`config.mk`:
```
export PLATFORM = asap7
export DESIGN_NAME = hpdcache_mux_arbiter
export DESIGN_NICKNAME = d
export VERILOG_FILES = /design/src/rtl/hpdcache_mux_arbiter.sv
export SDC_FILE = /design/constraint.sdc
export NUM_CORES = 1
export LEC_CHECK = 0
export BUFFER_PORTS_ARGS = -buffer_cell BUFx2_ASAP7_75t_R
export CORE_AREA = 1 1 6.4 6.6
export CORNER = TC
export CTS_BUF_LIST = BUFx2_ASAP7_75t_R BUFx4_ASAP7_75t_R BUFx8_ASAP7_75t_R
export DETAILED_ROUTE_END_ITERATION = 8
export DIE_AREA = 0 0 7.4 7.6
export PLACE_DENSITY = 0.69
export SETUP_SLACK_MARGIN = 30.0
export SLEW_MARGIN = 5
export SYNTH_ARGS = -nofsm -noshare
export SYNTH_HDL_FRONTEND = slang
export SYNTH_SLANG_ARGS = --single-unit
```
`constraint.sdc`:
```
# times in ps, capacitances in fF
create_clock -name clk_i -period 820 [get_ports clk_i]
set_clock_uncertainty 5 [all_clocks]
set_input_delay 41 -clock clk_i [delete_from_list [all_inputs] [get_ports clk_i]]
set_output_delay 41 -clock clk_i [all_outputs]
set_load 1 [all_outputs]
```
`src/rtl/hpdcache_mux_arbiter.sv`:
```
// Round-robin arbiter that drives the one-hot select of a downstream hpdcache_mux.
// It also relays valid/ready, and keeps the grant locked across multi-beat bursts until the last beat is accepted.
module hpdcache_mux_arbiter #(
  parameter  int unsigned NREQ    = 4,
  parameter  int unsigned BEATS_W = 4,
  localparam int unsigned IDX_W   = (NREQ > 1) ? $clog2(NREQ) : 1
) (
  input  logic               clk_i,
  input  logic               rst_i,
  input  logic [NREQ-1:0]    req_valid_i,
  input  logic [NREQ-1:0]    req_last_i,
  output logic [NREQ-1:0]    req_ready_o,
  output logic [NREQ-1:0]    gnt_o,
  output logic [IDX_W-1:0]   gnt_idx_o,
  output logic               valid_o,
  output logic               last_o,
  input  logic               ready_i,
  output logic               busy_o,
  output logic [BEATS_W-1:0] beat_cnt_o
);

  typedef enum logic {ST_IDLE = 1'b0, ST_LOCKED = 1'b1} state_e;

  state_e             state_q, state_d;
  logic [IDX_W-1:0]   rr_ptr_q, rr_ptr_d;
  logic [IDX_W-1:0]   lock_idx_q, lock_idx_d;
  logic [BEATS_W-1:0] beat_cnt_q, beat_cnt_d;

  logic [IDX_W-1:0]   rr_winner;
  logic               rr_found;
  logic [IDX_W-1:0]   winner;
  logic [IDX_W-1:0]   ptr_inc;
  logic               has_gnt;
  logic               win_valid;
  logic               win_last;
  logic               xfer;
  logic [NREQ-1:0]    gnt_onehot;

  // Search starts at rr_ptr and wraps at NREQ, so any NREQ (not just powers of 2) works.
  always_comb begin : rr_search
    logic [IDX_W:0] cand;
    rr_found  = 1'b0;
    rr_winner = '0;
    cand      = '0;
    for (int unsigned k = 0; k < NREQ; k++) begin
      cand = {1'b0, rr_ptr_q} + (IDX_W+1)'(k);
      if (cand >= (IDX_W+1)'(NREQ)) begin
        cand = cand - (IDX_W+1)'(NREQ);
      end
      if (!rr_found && req_valid_i[cand[IDX_W-1:0]]) begin
        rr_found  = 1'b1;
        rr_winner = cand[IDX_W-1:0];
      end
    end
  end

  assign winner    = (state_q == ST_LOCKED) ? lock_idx_q : rr_winner;
  assign has_gnt   = (state_q == ST_LOCKED) | rr_found;
  assign win_valid = has_gnt & req_valid_i[winner];
  assign win_last  = has_gnt & req_last_i[winner];
  assign xfer      = win_valid & ready_i;
  assign ptr_inc   = (winner == IDX_W'(NREQ - 1)) ? '0 : winner + 1'b1;

  for (genvar gi = 0; gi < NREQ; gi++) begin : g_onehot
    assign gnt_onehot[gi] = has_gnt & (winner == IDX_W'(gi));
  end

  always_ff @(posedge clk_i) begin
    if (rst_i) begin
      state_q    <= ST_IDLE;
      rr_ptr_q   <= '0;
      lock_idx_q <= '0;
      beat_cnt_q <= '0;
    end else begin
      state_q    <= state_d;
      rr_ptr_q   <= rr_ptr_d;
      lock_idx_q <= lock_idx_d;
      beat_cnt_q <= beat_cnt_d;
    end
  end

  // Any presented-but-unaccepted beat locks the grant, so a winner is never revoked.
  always_comb begin
    state_d    = state_q;
    rr_ptr_d   = rr_ptr_q;
    lock_idx_d = lock_idx_q;
    beat_cnt_d = beat_cnt_q;
    case (state_q)
      ST_IDLE: begin
        if (rr_found) begin
          if (xfer && win_last) begin
            rr_ptr_d = ptr_inc;
          end else begin
            state_d    = ST_LOCKED;
            lock_idx_d = winner;
          end
        end
      end
      ST_LOCKED: begin
        if (xfer && win_last) begin
          state_d  = ST_IDLE;
          rr_ptr_d = ptr_inc;
        end
      end
      default: state_d = ST_IDLE;
    endcase
    if (xfer) begin
      if (win_last) begin
        beat_cnt_d = '0;
      end else if (beat_cnt_q != {BEATS_W{1'b1}}) begin
        beat_cnt_d = beat_cnt_q + 1'b1;
      end
    end
  end

  always_comb begin
    gnt_o       = '0;
    gnt_idx_o   = '0;
    req_ready_o = '0;
    valid_o     = 1'b0;
    last_o      = 1'b0;
    busy_o      = 1'b0;
    beat_cnt_o  = '0;
    if (!rst_i) begin
      gnt_o       = gnt_onehot;
      gnt_idx_o   = has_gnt ? winner : '0;
      req_ready_o = gnt_onehot & {NREQ{ready_i}};
      valid_o     = win_valid;
      last_o      = win_last;
      busy_o      = (state_q == ST_LOCKED);
      beat_cnt_o  = beat_cnt_q;
    end
  end

endmodule
```
==> results of run 1 <==
==> cells in the mapped netlist, types with 2 or more instances <==
cell	instances	area, µm²
AND4x1	2	0.204
BUFx2	3	0.219
AOI22x1	2	0.292
AO21x1	8	0.700
OR2x2	3	0.262
OAI21x1	6	0.700
AND2x2	8	0.700
OA21x2	6	0.612
AND3x1	8	0.700
INVx2	2	0.117
OA211x2	12	1.40
INVx1	8	0.350
AO21x2	6	0.612
DFFHQNx1	9	2.62
NOR2x1	14	1.22
OR3x1	3	0.262
NAND2x1	3	0.262
==> stage by stage <==
stage / utilization (%) / std cells / cell area (µm²) / setup WS (ps) / hold slack, ps
after detailed placement: 52.6 / 174 / 15.2 / 434 / 69.1
after CTS: 53.6 / 178 / 15.5 / 389 / 46.6
final: 53.6 / 178 / 15.5 / 390 / 45.9
after global routing: 53.6 / 178 / 15.5 / 376 / 46.3
after global placement: 52.6 / 174 / 15.2 / 442 / 69.0
after floorplan: - / 111 / 12.4 / 495 / 66.4
==> metal layers <==
metal  vias up  global-route usage [%]  share of wire [%]
M5           0                    1.20                4.2
M2         572                    12.2                 39
M1         455                       -                  -
M6           0                       0                  0
M7           -                       0                  0
M4          17                    2.72                8.4
M3          52                    12.2                 48
==> power groups by stage <==
| stage | Combinational [µW] | Clock [µW] | Sequential, µW |
|---|---|---|---|
| CTS | 28.7 | 9.75 | 17.4 |
| floorplan | 23.9 | 0 | 17.0 |
| global placement | 28.4 | 0 | 17.8 |
| detailed placement | 28.6 | 0 | 17.8 |
| global route | 30.1 | 10.3 | 17.4 |
| finish | 28.6 | 9.65 | 17.3 |
==> critical path, cell delays in order (launching register included) <==
cell and delay (ps):
DFFHQNx1 70, INVx2 22, OR3x1 31, AO21x1 23, AOI221x1 71, NOR2x1 40
AO22x1 44, AND2x2 25, BUFx2 19
==> final timing paths <==
| kind | startpoint | endpoint | slack (ps) | depth (start not counted) |
|---|---|---|---|---|
| max | rr_ptr_q[1] | last_o | 390 | 8 |
| min | rst_i | lock_idx_q[1] | 46 | 3 |
| max reg2reg | rr_ptr_q[1] | beat_cnt_q[2] | 440 | 8 |
| min reg2reg | beat_cnt_q[3] | beat_cnt_q[3] | 69 | 2 |
==> registers in the layout, summed over array words and instances (netlist names) <==
name / cells
state_q: 1
beat_cnt_q: 4
rr_ptr_q: 2
lock_idx_q: 2
==> cell type report <==
class	instances	area (µm²)	area share (%)
clock buffers	4	0.292	1.88
repair buffers	27	1.97	12.7
well taps	40	1.17	7.53
inverters	10	0.467	3.01
flip-flops and latches	9	2.62	16.9
multi-input cells	88	8.97	57.9
==> layout by cell type (no fill, tap or decap) <==
cell type  netlist  routed
AND2x2           8       8
AND3x1           8       8
AND4x1           2       2
AND5x1           1       1
AO21x1           8       8
AO21x2           6       6
AO22x1           1       1
AO22x2           1       1
AOI211x1         1       1
AOI221x1         1       1
AOI22x1          2       2
BUFx2            3      31
DFFHQNx1         9       9
INVx1            8       8
INVx2            2       2
NAND2x1          3       3
NOR2x1          14      14
OA211x2         12      12
OA21x2           6       6
OAI21x1          6       6
OR2x2            3       3
OR3x1            3       3
OR4x1            1       1
XNOR2x2          1       1
==> logic make-up after synthesis <==
| family | count (synthesis) |
|---|---|
| and+or+nand+nor | 43 |
| buffers and inverters | 14 |
| DFF | 9 |
| xor gates and xnor gates | 1 |
| AOI/OAI and AO/OA | 44 |
==> impl_metrics.csv, run 1 <==
group,metric,value,unit
clock_network,clock_sinks,9,
floorplanning,die_h,7.60,µm
synthesis,ys_warn_count,1,
layout,finalNetCount,150,
timing,hold_violations,0,
clock_network,cts-root-buf,"BUFx2",
setup_path,path_max_fanout,12,
clock_network,cts_setup_buffers,0,
drt,via_per_inst,6.16,
synthesis,synth_simple_gate_area_share,31.0,%
global_routing,grt_pass1_vias,1039,
flow_run,drv_cap,0,
power_and_ir_drop,vdd.ir_drop.worst,0.00159,V
setup_path,worstSetupPathType,"register to output port",
place,portBuffers,27,
power_and_ir_drop,internal_power,33.8,µW
drt,first_pass_iters,2,
power_and_ir_drop,power,55.6,µW
layout,fillerInstances,174,
timing,fin_tns_setup,0,ps
global_routing,grt_pass1_wl,421,µm
clock_network,insertion_delay,39,ps
drt,num_vias,1096,
clock_network,cts_resized,0,
drt,drcViolationCount,0,
floorplanning,floorplan.initialDensity,42.8,%
power_and_ir_drop,power_density,3590,mW/mm²
global_routing,grt_max_degree,13,
power_and_ir_drop,p_sw_share,39.1,%
drt,route.detailed.wl_per_inst,1.47,µm
synthesis,yosysUniqueCellTypes,25,
drt,drt_iter0_markers,20,
synthesis,synth_compound_area_share,40.2,%
floorplanning,fp.coreArea,28.9,µm²
place,routabilityCongestion,0.488,
timing,slew_viol_final,0,
floorplanning,dieArea,56.2,µm²
clock_network,postCtsHoldBufs,0,
clock_network,cts-htree-levels,1,
drt,m2_length,101,µm
synthesis,syn-num-nets,122,
clock_network,path_clk_slew,19,ps
floorplanning,die_x,7.40,µm
drt,routed-wl-m3,126,µm
power_and_ir_drop,pwr-share-seq,31.2,%
setup_path,required,774,ps
timing,fin_crit,430,ps
clock_network,cts_buffers,3,
global_routing,track_usage,5.82,%
power_and_ir_drop,p_leak,0.0133,µW
outcome,status,"completed",
drt,antenna_left,0,
timing,worst_slew_pin_slew,147,ps
timing,slew_headroom,53.9,%
floorplanning,rows,20,
timing,period_share,52.5,%
layout,antenna_cells,0,
synthesis,synth_cells,111,
synthesis,synth_top_flop_cell,"DFFHQNx1",
synthesis,synth_comb_area_leader,"compound AO/OA/AOI/OAI gates",
synthesis,syn_area,12.4,µm²
global_routing,grt_overflow_total,0,
synthesis,syn_avg_cell_area,0.111,µm²
timing,setup_violations,0,
power_and_ir_drop,p_clk_share,17.4,%
timing,fmax,2330,MHz
layout,syn_to_final_growth,25.2,%
power_and_ir_drop,p_sw,21.7,µW
drt,wl_m4,22,µm
setup_path,crit_path_start_kind,"register",
floorplanning,ios,28,
min_path,hp-class,"input port to register",
setup_path,end_kind,"output port",
synthesis,ys_ff_latch,9,
setup_path,worstPathArrival,384,ps
clock_network,cts_buffer_depth,2,
timing,rsz0062_at_grt,"false",
synthesis,synth_fa_ha_area_share,0,%
layout,drive_above_1_share,50.7,%
synthesis,async_reset_ff_share,0,%
clock_network,cts_tree,"built",
drt,routed_wl,261,µm
synthesis,ys_seq_area_share,21.2,%
place,dp_hpwl,217,µm
power_and_ir_drop,pwr-share-comb,51.4,%
synthesis,yosys.area_share.xor_xnor,1.30,%
Power figures use the tool's default switching activity.
==> run 2, diff against run 1 <==
--- a/config.mk
+++ b/config.mk
@@ -11,7 +11,7 @@
 export CTS_BUF_LIST = BUFx2_ASAP7_75t_R BUFx4_ASAP7_75t_R BUFx8_ASAP7_75t_R
 export DETAILED_ROUTE_END_ITERATION = 8
 export DIE_AREA = 0 0 7.4 7.6
-export PLACE_DENSITY = 0.69
+export PLACE_DENSITY = 0.72
 export SETUP_SLACK_MARGIN = 30.0
 export SLEW_MARGIN = 5
 export SYNTH_ARGS = -nofsm -noshare
==> constraint.sdc (replaced) <==
# times in ps, capacitances in fF
create_clock -name clk_i -period 384 [get_ports clk_i]
set_clock_uncertainty 5 [all_clocks]
set_input_delay 19.2 -clock clk_i [delete_from_list [all_inputs] [get_ports clk_i]]
set_output_delay 19.2 -clock clk_i [all_outputs]
set_load 1 [all_outputs]
==> run 2 against run 1 <==
Effect of this change: via count rose by 6.9%; count of clock-buffer cells in the layout fell by 1; die area did not move; critical path depth did not move; sequential cell count did not move; worst setup slack got worse by 360 ps; first-iteration DRC count fell by 10%; worst hold slack got worse by 20 ps; wire length rose by 11%; highest routed layer unchanged; critical endpoint unchanged; non-clock buffer count rose by 13; largest power group unchanged.
==> impl_metrics.csv, run 2 (synthesis gave the netlist of run 1 again) <==
group,metric,value,unit
flow_run,drv_cap,0,
floorplanning,die_h,7.60,µm
timing,fmax,2850,MHz
layout,reg_top3,"beat_cnt_q: 4 flops, lock_idx_q: 2 flops, rr_ptr_q: 2 flops",
timing,hold_violations,0,
drt,num_vias,1172,
place,postPlaceCellArea,15.4,µm²
power_and_ir_drop,internal_power,80.8,µW
setup_path,r2r-end,"beat_cnt_q[2]",
layout,fillerInstances,161,
power_and_ir_drop,pwr-share-seq,27.4,%
drt,drt_iter0_markers,18,
clock_network,cts_buffer_depth,2,
min_path,min-delay-start,"rst_i",
layout,layout_commonest_cell,"BUFx2",
drt,routed_wl,291,µm
min_path,hold_end,"lock_idx_q[1]",
drt,via_per_inst,6.14,
floorplanning,die_x,7.40,µm
power_and_ir_drop,vdd.ir_drop.worst,0.00312,V
layout,drive_above_1_share,56.3,%
clock_network,insertion_delay,41,ps
place,dp_hpwl,227,µm
global_routing,grt_overflow_total,0,
setup_path,required,360,ps
setup_path,path_cells,"BUFx3 > OA211x2 > OA21x2 > OA211x2 > AO21x1 > AO22x2 > AND2x2 > BUFx3",
timing,period_share,91.5,%
timing,slew_headroom,75.9,%
setup_path,rrSetupSlack,37,ps
floorplanning,ios,28,
layout,largest_register_ffs,4,
clock_network,cts_buffers,3,
timing,fin_tns_setup,0,ps
power_and_ir_drop,pwr-share-comb,57.4,%
layout,syn_to_final_growth,35.3,%
drt,antenna_left,0,
setup_path,path_buf_inv,2,
layout,final_cell_area,16.7,µm²
global_routing,track_usage,6.41,%
clock_network,path_clk_slew,23,ps
setup_path,crit_path_start_kind,"register",
setup_path,reg2reg_from,"rr_ptr_q[1]",
clock_network,cts_tree,"built",
layout,finalNetCount,163,
clock_network,cts-htree-levels,1,
setup_path,worstPathArrival,327,ps
power_and_ir_drop,p_sw_share,38.9,%
setup_path,worstSetupPathType,"register to output port",
setup_path,path_max_fanout,6,
power_and_ir_drop,power_density,7910,mW/mm²
timing,rsz0062_at_grt,"true",
outcome,status,"completed",
floorplanning,floorplan.initialDensity,42.8,%
global_routing,grt_pass1_wl,465,µm
global_routing,grt_max_degree,13,
place,routabilityCongestion,0.480,
drt,first_pass_iters,2,
clock_network,cts-root-buf,"BUFx2",
setup_path,r2r.worst_path.cells,9,
clock_network,clock_sinks,9,
setup_path,end_kind,"output port",
timing,slew_viol_final,0,
setup_path,cpPeakStageDelay,64,ps
layout,final_cell_mix,"27 x BUFx2, 16 x BUFx3, 13 x NOR2x1, 12 x OA211x2, 9 x DFFHQNx1",
timing,worst_slew_pin_slew,77.1,ps
layout,post-route-util,57.9,%
drt,drcViolationCount,0,
floorplanning,dieArea,56.2,µm²
layout,largest_register,"beat_cnt_q",
floorplanning,rows,20,
power_and_ir_drop,p_leak,0.0151,µW
power_and_ir_drop,p_clk_share,15.3,%
drt,route.detailed.wl_per_inst,1.52,µm
power_and_ir_drop,p_sw,51.4,µW
global_routing,grt_pass1_vias,1052,
setup_path,cp_top_family,"compound AO/OA/AOI/OAI gates",
layout,antenna_cells,0,
place,portBuffers,27,
min_path,hp-class,"input port to register",
timing,setup_violations,0,
floorplanning,fp.coreArea,28.9,µm²
setup_path,cpMaxStageDelayCell,"DFFHQNx1",
timing,fin_crit,351,ps
min_path,hold_path_depth,3,
run 2: worst max-delay path by stage:
stage / start / cells past startpoint / endpoint
5_1_grt: rr_ptr_q[1] / 9 / req_ready_o[0]
2_1_floorplan: rr_ptr_q[1] / 8 / beat_cnt_q[2]
3_3_place_gp: rr_ptr_q[1] / 8 / beat_cnt_q[2]
6_report: rr_ptr_q[1] / 8 / last_o
4_1_cts: rr_ptr_q[1] / 9 / req_ready_o[0]
3_5_place_dp: rr_ptr_q[1] / 8 / beat_cnt_q[2]
run 2: metal layers:
layer	routed length, µm	vias up	track usage, %
M5	10	0	1.87
M6	0	0	0
M2	108	621	14.7
M1	-	481	-
M3	141	57	12.1
M7	0	-	0
M4	30	13	2.96
run 2: power groups by stage:
stage	combinational [µW]	sequential, µW	clock, µW
after detailed placement	63.4	38.1	0
after global placement	62.5	38.0	0
after CTS	70.3	36.2	20.2
after floorplan	51.1	36.4	0
after global routing	79.3	36.5	21.0
final	75.9	36.2	20.2
run 2: final cells by class:
cell class / instances / area, µm² / area share (%)
well taps: 40 / 1.17 / 6.97
clock buffers: 3 / 0.219 / 1.31
flip-flops and latches: 9 / 2.62 / 15.7
repair buffers: 40 / 3.15 / 18.8
multi-input cells: 88 / 9.04 / 54.1
clock inverters: 1 / 0.0583 / 0.349
inverters: 10 / 0.467 / 2.79
run 2: worst min-delay path: stages:
cell	delay, ps
BUFx2	28
NOR2x1	13
AO21x2	24
run 2: what timing repair did:
| item | CTS | global route |
|---|---|---|
| gates resized for setup | 1 | 4 |
| setup buffers | 6 | 5 |
| hold buffers | 0 | 0 |
| endpoints found under the setup margin | 15 | 3 |
| pin swaps | 2 | 7 |
run 2: metrics by stage:
stage                     cells  hold slack, ps  power (µW)  setup slack [ps]
after global placement      176            69.1         101              29.8
after floorplan             111            46.4        87.5              59.2
after global routing        191            26.1         137              25.3
after detailed placement    176            69.6         101              21.1
after CTS                   186            24.2         127              27.9
final                       191            26.3         132              32.6
